<file path="config.mk">
export PLATFORM = ihp-sg13g2
export DESIGN_NAME = hazard_ctrl
export DESIGN_NICKNAME = d
export VERILOG_FILES = /design/src/rtl/hazard_ctrl.sv
export SDC_FILE = /design/constraint.sdc
export NUM_CORES = 1
export LEC_CHECK = 0
export BUFFER_PORTS_ARGS = -buffer_cell sg13g2_buf_2
export CAP_MARGIN = 30
export CELL_PAD_IN_SITES_DETAIL_PLACEMENT = 1
export CELL_PAD_IN_SITES_GLOBAL_PLACEMENT = 2
export CORE_ASPECT_RATIO = 1.1
export CORE_MARGIN = 24
export CORE_UTILIZATION = 24
export CTS_BUF_LIST = sg13g2_buf_8
export CTS_CLUSTER_DIAMETER = 60
export DETAILED_ROUTE_END_ITERATION = 16
export PLACE_DENSITY = 0.85
export RECOVER_POWER = 50
export SLEW_MARGIN = 25
export SYNTH_ARGS = -nofsm -noshare
export SYNTH_HDL_FRONTEND = slang
export SYNTH_SLANG_ARGS = --single-unit
</file>
<file path="constraint.sdc">
create_clock -name clk -period 1.3 [get_ports clk]
set_input_delay 0.065 -clock clk [delete_from_list [all_inputs] [get_ports clk]]
set_output_delay 0.065 -clock clk [all_outputs]
set_load 0.03 [all_outputs]
</file>
<file path="src/rtl/hazard_ctrl.sv">
// Hazard/stall sequencer for the RV32I 5-stage pipeline: load-use bubbles, redirect flushes,
// data-memory wait freeze with timeout. Optional perf counters under `HAZARD_PERF_CNT_EN`.
module hazard_ctrl #(
    parameter int MEM_TIMEOUT = 64,
    parameter int CNT_W       = 32
) (
    input  logic             clk,
    input  logic             rst,
    input  logic             idex_memread,
    input  logic [4:0]       idex_rd,
    input  logic [4:0]       ifid_rs1,
    input  logic [4:0]       ifid_rs2,
    input  logic             ifid_use_rs1,
    input  logic             ifid_use_rs2,
    input  logic             ex_redirect,
    input  logic             dmem_req,
    input  logic             dmem_ready,
    output logic             pc_write,
    output logic             ifid_write,
    output logic             ifid_flush,
    output logic             idex_flush,
    output logic             pipe_freeze,
    output logic             mem_timeout,
    output logic [1:0]       hz_state,
    output logic [CNT_W-1:0] stall_cycles,
    output logic [CNT_W-1:0] flush_count
);

    typedef enum logic [1:0] {
        RUN      = 2'd0,
        MEM_WAIT = 2'd1
    } hz_state_t;

    localparam logic [15:0] TIMEOUT_MAX  = 16'(MEM_TIMEOUT);
    localparam logic [15:0] TIMEOUT_LAST = 16'(MEM_TIMEOUT - 1);

    hz_state_t   state_q, state_d;
    logic [15:0] wait_cnt_q, wait_cnt_d;
    logic        mem_timeout_q, mem_timeout_d;

    logic        load_use;
    logic        mem_busy;
    logic        redirect_flush;

    always_comb begin
        load_use = idex_memread && (idex_rd != 5'd0) &&
                   ((ifid_use_rs1 && (ifid_rs1 == idex_rd)) ||
                    (ifid_use_rs2 && (ifid_rs2 == idex_rd)));
        mem_busy = dmem_req && !dmem_ready;
    end

    // Memory wait freezes everything; EX stays held, so a pending redirect or
    // load-use is simply re-evaluated on the cycle the freeze releases.
    always_comb begin
        pc_write       = 1'b1;
        ifid_write     = 1'b1;
        ifid_flush     = 1'b0;
        idex_flush     = 1'b0;
        pipe_freeze    = 1'b0;
        redirect_flush = 1'b0;
        if (rst) begin
            pc_write   = 1'b0;
            ifid_write = 1'b0;
            ifid_flush = 1'b1;
            idex_flush = 1'b1;
        end else if (mem_busy) begin
            pipe_freeze = 1'b1;
            pc_write    = 1'b0;
            ifid_write  = 1'b0;
        end else if (ex_redirect) begin
            ifid_flush     = 1'b1;
            idex_flush     = 1'b1;
            redirect_flush = 1'b1;
        end else if (load_use) begin
            pc_write   = 1'b0;
            ifid_write = 1'b0;
            idex_flush = 1'b1;
        end
    end

    always_comb begin
        state_d       = state_q;
        wait_cnt_d    = wait_cnt_q;
        mem_timeout_d = mem_timeout_q;
        case (state_q)
            RUN: begin
                wait_cnt_d = 16'd0;
                if (mem_busy) begin
                    state_d = MEM_WAIT;
                end
            end
            MEM_WAIT: begin
                if (wait_cnt_q != TIMEOUT_MAX) begin
                    wait_cnt_d = wait_cnt_q + 16'd1;
                end
                if (!mem_busy) begin
                    state_d = RUN;
                end
            end
            default: begin
                state_d    = RUN;
                wait_cnt_d = 16'd0;
            end
        endcase
        if (mem_busy && (wait_cnt_q == TIMEOUT_LAST)) begin
            mem_timeout_d = 1'b1;
        end
    end

    always_ff @(posedge clk) begin
        if (rst) begin
            state_q       <= RUN;
            wait_cnt_q    <= 16'd0;
            mem_timeout_q <= 1'b0;
        end else begin
            state_q       <= state_d;
            wait_cnt_q    <= wait_cnt_d;
            mem_timeout_q <= mem_timeout_d;
        end
    end

    assign mem_timeout = mem_timeout_q;
    assign hz_state    = state_q;

`ifdef HAZARD_PERF_CNT_EN
    logic [CNT_W-1:0] stall_cycles_q, stall_cycles_d;
    logic [CNT_W-1:0] flush_count_q, flush_count_d;

    // Both counters stick at all-ones rather than wrapping.
    always_comb begin
        stall_cycles_d = stall_cycles_q;
        flush_count_d  = flush_count_q;
        if (!pc_write && (stall_cycles_q != {CNT_W{1'b1}})) begin
            stall_cycles_d = stall_cycles_q + 1'b1;
        end
        if (redirect_flush && (flush_count_q != {CNT_W{1'b1}})) begin
            flush_count_d = flush_count_q + 1'b1;
        end
    end

    always_ff @(posedge clk) begin
        if (rst) begin
            stall_cycles_q <= '0;
            flush_count_q  <= '0;
        end else begin
            stall_cycles_q <= stall_cycles_d;
            flush_count_q  <= flush_count_d;
        end
    end

    assign stall_cycles = stall_cycles_q;
    assign flush_count  = flush_count_q;
`else
    logic unused_perf;
    assign unused_perf  = redirect_flush;
    assign stall_cycles = '0;
    assign flush_count  = '0;
`endif

endmodule

</file>
==> metrics.txt, run 1 <==
worst-path maximum fanout=7; routed vias=~940; Metal3 wire length=roughly 2.6 mm; fillers=716; Critical R2R Launch=wait_cnt_q[0]; GRT Util Overall=between 3 and 4%; register area share after synthesis=38.0%; routability-driven placement congestion ratio=between 0.5 and 0.6; hpwl dp=5.10 mm; IO Pins=95; max-slew violations=0; Yosys reg bits=18; Netlist cell types=24; # nets final=250; max-fanout violation count=0; Synth-to-Final Area Change=21.1%; fmax=874 MHz; CP dominant cell by count=nand4_1; DP Worst Slack=0.153 ns; number of global-route vias before repair=1056; Hold Path Sink=mem_timeout; Initial Utilization=between 20% and 30%; Max Cap Viol=0; global-route wire length before repair=7.78 mm; Mapped Cells=~180; hold bufs inserted after CTS=0; post-DR vias/cell=4.13; Die Wd=142 um; min Tclk post-route=1.14 ns; Post-CTS Resized=0; WL final=5.67 mm; Synth top area share=38.0%; antenna violations before repair=0; antenna diode count=0; CP max stage delay=0.25 ns; Fin Clk Skew=~0.0019 ns; clock root cell=buf_8; htree depth=2; Compound-Gate Fraction of Synth Area=roughly 1.4%; WP data required=1.31 ns; Worst Path Arrival=1.16 ns; Worst-path clk slew=0.03 ns; unrepaired setup endpoints after global routing=no; simple-gate share of the synthesized area=22.7%; worst hold start=rst; total CTS buffers=5; Die ar.=21400 um^2; Reg2Reg Depth=5; Mapped Area=about 2300 um^2; core outline area=9200 um^2; WP buf/inv=0; outcome=finished clean; FP Rows=26; CTS max path bufs=2; initial drt markers=34; share of layout cells above drive strength 1=12.8%; Metal2 Wirelength=between 3 and 4 mm; Clock Latency Late Sink=roughly 0.14 ns; Slew HR=91.1%; Metal4 WL post-DR=4 um; CP startpoint kind=flip-flop; Pleak=~0.38 uW; Fin. Hold Viols=0; TAP cells=0; Worst-Margin Slew=0.223 ns; Die Ht=approximately 150 um; I/O Buffers=29; most frequent cell after synthesis=buf_1; Worst Setup SP=wait_cnt_q[0]; largest cells by area after synthesis=dfrbpq_1, buf_1, xor2_1; total congestion overflow=0; hold depth=2; Worst path slowest cell=dfrbpq_1; routed len/inst=25.0 um; worst vdd ir=3.54 mV; Worst R2R Setup Slack=0.16 ns; final setup vio count=0; Hold WC Path Type=in2reg; power per cell area=495 nW/um^2; Final period util=88.0%; largest family of logic cells by synthesized area=simple AND/OR/NAND/NOR gates; critical path class=reg2reg; Commonest cells post-synth=buf_1, nor2_1, dfrbpq_1; Syn. warnings=1; syn_area_per_cell=between 10 and 15 um^2; Setup crit end kind=flip-flop; worst-path cell chain=nand4_1 -> nor3_2 -> nand4_1 -> xor2_1 -> nor2_1; largest net degree at the start of global routing=9; Total Neg Setup Slack=0 ns; clk sink count=18; Final ANT Viol Nets=0; mux contribution to synthesized area=0%; CP delay by family, top=simple AND/OR/NAND/NOR gates; final critical-path setup slack=0.156 ns; Reg-to-Reg End=wait_cnt_q[13]; drt pass-1 iters=2; Setup Buffers After CTS=0; Yosys top cell by area=dfrbpq_1; TritonCTS clock tree=done; area share of xor/xnor cells in the synthesized design=around 16%; Main synth FF type=dfrbpq_1; # DRC=0
==> worst max-delay path by stage <==
stage,slack (ns),to,cells past startpoint
finish,0.16,wait_cnt_q[13],5
global route,0.02,wait_cnt_q[15],5
CTS,0.14,wait_cnt_q[13],5
detailed placement,0.15,wait_cnt_q[13],5
global placement,0.16,wait_cnt_q[13],5
floorplan,0.25,pc_write,5
==> where the power goes <==
group,switching [uW],internal [uW]
clock network,147,287
registers,1.38,753
logic,164,37.6
total,312,1080
==> area by class of cell <==
| class | instances | area, um^2 | share of cell area [%] |
|---|---|---|---|
| Multi-Input combinational cell | 86 | 922 | 32.8 |
| Clock inverter | 2 | 10.9 | 0.387 |
| Tie cell | 83 | 602 | 21.4 |
| Timing Repair Buffer | 30 | 259 | 9.23 |
| Clock buffer | 5 | 118 | 4.20 |
| Sequential cell | 18 | 882 | 31.4 |
| Inverter | 3 | 16.3 | 0.581 |
==> worst register-to-register path, stage delays in order (launching register included) <==
cell,delay [ns]
dfrbpq_1,0.25
nand4_1,0.18
nor3_2,0.24
nand4_1,0.17
xor2_1,0.12
nor2_1,0.06
==> cells by family after synthesis <==
logic type,Yosys count
other,2
flip-flops,18
XOR/XNOR,25
AND/OR/NAND/NOR,58
AO/OA/AOI/OAI,3
buffers and inverters,70
==> placed cells by master (no fill, tap or decap) <==
cell	synthesis	routed
buf_8	0	5
tiehi	1	18
a22oi_1	1	1
buf_1	67	7
nand3b_1	1	1
and4_1	1	1
and3_1	2	2
dfrbpq_1	18	18
xnor2_1	8	8
o21ai_1	1	1
nor3_1	5	5
nand3_1	5	5
and2_1	3	3
tielo	1	65
nand2_1	3	3
nand2b_1	3	3
nor4_1	5	5
nor2_1	22	22
nand4_1	4	4
a21o_1	1	1
xor2_1	17	17
inv_1	3	5
buf_2	0	23
or4_1	1	1
nor3_2	1	1
or2_1	2	2
==> per-layer routing <==
| metal | GRT usage [%] | vias to the layer above | part of all wire (%) |
|---|---|---|---|
| Metal1 | - | 534 | - |
| Metal2 | 8.65 | 399 | 55 |
| Metal3 | 5.51 | 4 | 45 |
| Metal4 | 0 | 0 | 0.071 |
| Metal5 | 0 | - | 0 |
==> per-stage QoR <==
| step | util (%) | instances | hold slack (ns) | total power [uW] | instance area [um^2] |
|---|---|---|---|---|---|
| 3_5_place_dp | 29.3 | 220 | 0.230 | 951 | 2690 |
| 5_1_grt | 30.6 | 227 | 0.0889 | 1440 | 2810 |
| 3_3_place_gp | 29.3 | 220 | 0.226 | 950 | 2690 |
| 2_1_floorplan | - | 257 | 0.121 | 949 | 2910 |
| 4_1_cts | 30.7 | 227 | 0.0815 | 1390 | 2820 |
| 6_report | 30.6 | 227 | 0.0863 | 1390 | 2810 |
==> sequential cells by signal, summed over array words and instances, names as in the netlist <==
| register | cells |
|---|---|
| mem_timeout | 1 |
| wait_cnt_q | 16 |
| hz_state | 1 |
No activity file was read; power rests on OpenSTA's default activity.
==> inputs of run 2 (changes only) <==
==> constraint.sdc (replaced) <==
create_clock -name clk -period 1.15 [get_ports clk]
set_input_delay 0.0575 -clock clk [delete_from_list [all_inputs] [get_ports clk]]
set_output_delay 0.0575 -clock clk [all_outputs]
set_load 0.03 [all_outputs]
==> run 2 against run 1 <==
  * Global-route usage up 0.15 points
  * Clock-buffer cell count unchanged
  * Sequential cell count unchanged
  * Die area unchanged
  * Critical path type unchanged
==> metrics.txt, run 2 (synthesis results as in run 1) <==
outcome=finished clean; worst-path maximum fanout=4; htree depth=2; TAP cells=0; max-fanout violation count=0; Worst R2R Setup Slack=0.05 ns; global-route wire length before repair=around 8.0 mm; GRT Util Overall=3.60%; Area after DPL=2750 um^2; worst-path cell chain=buf_1 -> and4_1 -> nand3_1 -> or2_1 -> xor2_1 -> nor2_1; final critical-path setup slack=0.0461 ns; Worst Path Arrival=1.12 ns; power per cell area=542 nW/um^2; TritonCTS clock tree=done; post-route cell area=2900 um^2; Die Ht=151 um; total CTS buffers=5; hpwl dp=5.25 mm; Fin. Hold Viols=0; Total Neg Setup Slack=0 ns; clock root cell=buf_8; Final ANT Viol Nets=0; fmax=906 MHz; hold bufs inserted after CTS=0; total congestion overflow=0; WP data required=1.16 ns; hold depth=2; # nets final=261; routed vias=about 960; Die Wd=142 um; Max Cap Viol=0; Synth-to-Final Area Change=25.0%; CP startpoint kind=flip-flop; Power Total=1570 uW; CP max stage delay=approximately 0.19 ns; final setup vio count=0; IO Pins=95; largest register by flop count=wait_cnt_q; Worst-Margin Slew=0.205 ns; min Tclk post-route=1.10 ns; fillers=717; CP delay by family, top=simple AND/OR/NAND/NOR gates; Pleak=0.378 uW; DP Worst Slack=0.0654 ns; CTS max path bufs=2; Final period util=96.0%; clk sink count=18; Initial Utilization=roughly a quarter; WL final=5.87 mm; Fin Hold WS=~0.074 ns; antenna violations before repair=0; largest net degree at the start of global routing=9; Fin Clk Skew=0.00236 ns; Worst path depth=6; # DRC=0; Slew HR=91.8%; Worst path slowest cell=dfrbpq_1; critical path class=reg2reg; antenna diode count=0; Reg2Reg Depth=6; FP Rows=26; I/O Buffers=29; Setup crit end kind=flip-flop; drt pass-1 iters=4; core outline area=9200 um^2; max FFs per register=16; commonest non-fill, non-tap cell in the layout=tielo; WP buf/inv=1; post-DR vias/cell=about 4.1; Worst-path clk slew=roughly 0.020 ns; commonest cells after routing, fill and taps aside=tielo, buf_2, nor2_1; Die ar.=21400 um^2; routed len/inst=24.7 um; number of global-route vias before repair=around 1100; max-slew violations=0; initial drt markers=41; routability-driven placement congestion ratio=0.571; Hold WC Path Type=in2reg; worst vdd ir=2.90 mV; share of layout cells above drive strength 1=12.6%; Clock Latency Late Sink=between 0.1 and 0.15 ns
==> run 2: cell types whose count changed in the layout (fill, tap and decap cells not counted), sizes merged <==
| cell | previous run | this run |
|---|---|---|
| buf | 35 | 46 |
==> run 2: final cells by class <==
class / instances / area, um^2 / area share (%)
multi-input cells: 86 / 933 / 32.1
flip-flops and latches: 18 / 882 / 30.4
tie cells: 83 / 602 / 20.8
repair buffers: 41 / 339 / 11.7
clock buffers: 5 / 118 / 4.07
inverters: 3 / 16.3 / 0.563
clock inverters: 2 / 10.9 / 0.375
==> run 2: where the power goes <==
group / switching [uW] / internal (uW)
sequential: 0.907 / 851
combinational: 186 / 42.3
clock: 168 / 325
==> run 2: final timing paths <==
kind	startpoint	end
setup / recovery	wait_cnt_q[2]	wait_cnt_q[7]
hold / removal	rst	mem_timeout
setup reg to reg	wait_cnt_q[2]	wait_cnt_q[7]
hold reg to reg	mem_timeout	mem_timeout
==> run 2: metal layers <==
metal | GRT usage [%] | wire [um] | vias up
Metal1 | - | - | 560
Metal2 | 8.68 | 3060 | 398
Metal4 | 0 | 15 | 0
Metal3 | 6.03 | 2800 | 6
Metal5 | 0 | 0 | -
==> run 2: what timing repair did <==
item | 4_1_cts | 5_1_grt
setup buffers | 0 | 3
gates resized for setup | 0 | 1
endpoints found under the setup margin | 0 | 7
==> run 2: stage by stage <==
stage	std cells	util [%]
2_1_floorplan	257	-
3_3_place_gp	228	29.9
3_5_place_dp	228	29.9
4_1_cts	235	31.3
5_1_grt	238	31.5
6_report	238	31.5
==> inputs of run 3 (changes only) <==
--- a/config.mk
+++ b/config.mk
@@ -11,11 +11,11 @@
 export CELL_PAD_IN_SITES_GLOBAL_PLACEMENT = 2
 export CORE_ASPECT_RATIO = 1.1
 export CORE_MARGIN = 24
-export CORE_UTILIZATION = 24
+export CORE_UTILIZATION = 22
 export CTS_BUF_LIST = sg13g2_buf_8
 export CTS_CLUSTER_DIAMETER = 60
 export DETAILED_ROUTE_END_ITERATION = 16
-export PLACE_DENSITY = 0.85
+export PLACE_DENSITY = 0.82
 export RECOVER_POWER = 50
 export SLEW_MARGIN = 25
 export SYNTH_ARGS = -nofsm -noshare
==> constraint.sdc (replaced) <==
create_clock -name clk -period 1 [get_ports clk]
set_input_delay 0.05 -clock clk [delete_from_list [all_inputs] [get_ports clk]]
set_output_delay 0.05 -clock clk [all_outputs]
set_load 0.03 [all_outputs]
==> run 3 against run 2 <==
  * The run now ends with negative setup slack unresolved
  * Design area rose by 5.3%
  * Clock-buffer cell count stayed put
  * Largest cell class unchanged
  * Critical path depth stayed put
  * Hold slack got worse by 0.0025 ns
  * Total power up 16%
  * Critical endpoint is now wait_cnt_q[12]
  * Worst setup slack worse by 0.073 ns
==> metrics.txt, run 3 (synthesis results as in run 1) <==
Synth-to-Final Area Change=31.6%; CP startpoint kind=flip-flop; Initial Utilization=23.2%; Final ANT Viol Nets=0; IO Pins=95; critical path class=reg2reg; Metal4 WL post-DR=26 um; max FFs per register=16; commonest non-fill, non-tap cell in the layout=tielo; I/O Buffers=29; max-slew violations=0; hpwl dp=between 5 and 6 mm; WP data required=about 1.0 ns; # DRC=0; core outline area=9990 um^2; post-DR vias/cell=4.09; Pleak=between 0.4 and 0.5 uW; hold bufs inserted after CTS=0; CP max stage delay=roughly 0.19 ns; worst-path cell chain=nand4_1 -> nor3_2 -> buf_2 -> nand3_1 -> xor2_1 -> nor2_1; max-fanout violation count=0; routed vias=1030; min Tclk post-route=1.03 ns; WL final=between 6 and 7 mm; commonest cells after routing, fill and taps aside=tielo, buf_1, buf_2, nor2_1, tiehi; global-route wire length before repair=8.88 mm; max layer used=Metal4; Hold WC Path Type=in2reg; Die Ht=156 um; antenna diode count=0; routability-driven placement congestion ratio=around 0.58; clock root cell=buf_8; clk sink count=18; Clock Latency Late Sink=0.14 ns; Power Total=1830 uW; cell total after placement=~240; Fin Clk Skew=between 0.002 and 0.0025 ns; power per cell area=598 nW/um^2; FP Rows=27; number of global-route vias before repair=about 1200; Fin. Hold Viols=0; Worst-Margin Slew=0.166 ns; CP delay by family, top=simple AND/OR/NAND/NOR gates; TritonCTS clock tree=done; unrepaired setup endpoints after global routing=yes; Total Neg Setup Slack=-0.0615 ns; GRT Util Overall=around 3.6%; antenna violations before repair=0; Setup crit end kind=flip-flop; largest register by flop count=wait_cnt_q; Worst Path Arrival=1.04 ns; Die Wd=approximately 150 um; routed len/inst=24.3 um; outcome=finished, violations left; initial drt markers=52; fmax=973 MHz; Layout Cells excl Fill=~250; failing checks=negative setup slack; total congestion overflow=0; final critical-path setup slack=-0.0273 ns; Slew HR=between 90% and 100%; # nets final=274; Final period util=103%; Fin Hold WS=0.0716 ns; final setup vio count=4; total CTS buffers=5; Worst path slowest cell=dfrbpq_2; share of layout cells above drive strength 1=16.7%; worst vdd ir=roughly 4.3 mV; Worst-path clk slew=~0.02 ns; htree depth=2; Die ar.=22700 um^2; drt pass-1 iters=4; Max Cap Viol=0; Metal3 wire length=2.84 mm; largest net degree at the start of global routing=9; Metal2 Wirelength=~3.3 mm; CTS max path bufs=2; TAP cells=0; worst-path maximum fanout=3; WP buf/inv=1
-- run 3: report_power, final --
| group | switching, uW | internal [uW] |
|---|---|---|
| registers | 0.846 | 980 |
| logic | 219 | 52.1 |
| clock network | 198 | 377 |
-- run 3: worst paths after layout --
check	startpoint	endpoint	slack, ns	depth (start not counted)
min reg2reg	mem_timeout	mem_timeout	0.31	2
max reg2reg	wait_cnt_q[3]	wait_cnt_q[12]	-0.03	6
max	wait_cnt_q[3]	wait_cnt_q[12]	-0.03	6
min	rst	hz_state[0]	0.07	2
-- run 3: metrics by stage --
step	utilization (%)	setup WS (ns)	instance area, um^2
global placement	28.2	-0.0214	2820
floorplan	-	0.00220	2920
detailed placement	28.2	-0.0744	2820
global route	30.6	-0.128	3050
finish	30.6	-0.0273	3050
CTS	30.2	-0.0291	3020
-- run 3: timing repair --
item,4_1_cts,5_1_grt
pin swaps,3,6
endpoints found under the setup margin,7,14
resized for setup,3,5
setup buffers,8,1
-- run 3: layout make-up --
cell class	count	area, um^2
Inverter	3	16.3
Timing Repair Buffer	54	439
Clock buffer	5	118
Multi-Input combinational cell	86	973
Sequential cell	18	889
Tie cell	83	602
Fill cell	788	6940
Clock inverter	3	16.3
-- run 3: per-layer routing --
metal	up-vias	global-route usage [%]
Metal2	440	8.79
Metal3	8	6.08
Metal1	582	-
Metal4	0	0
Metal5	-	0
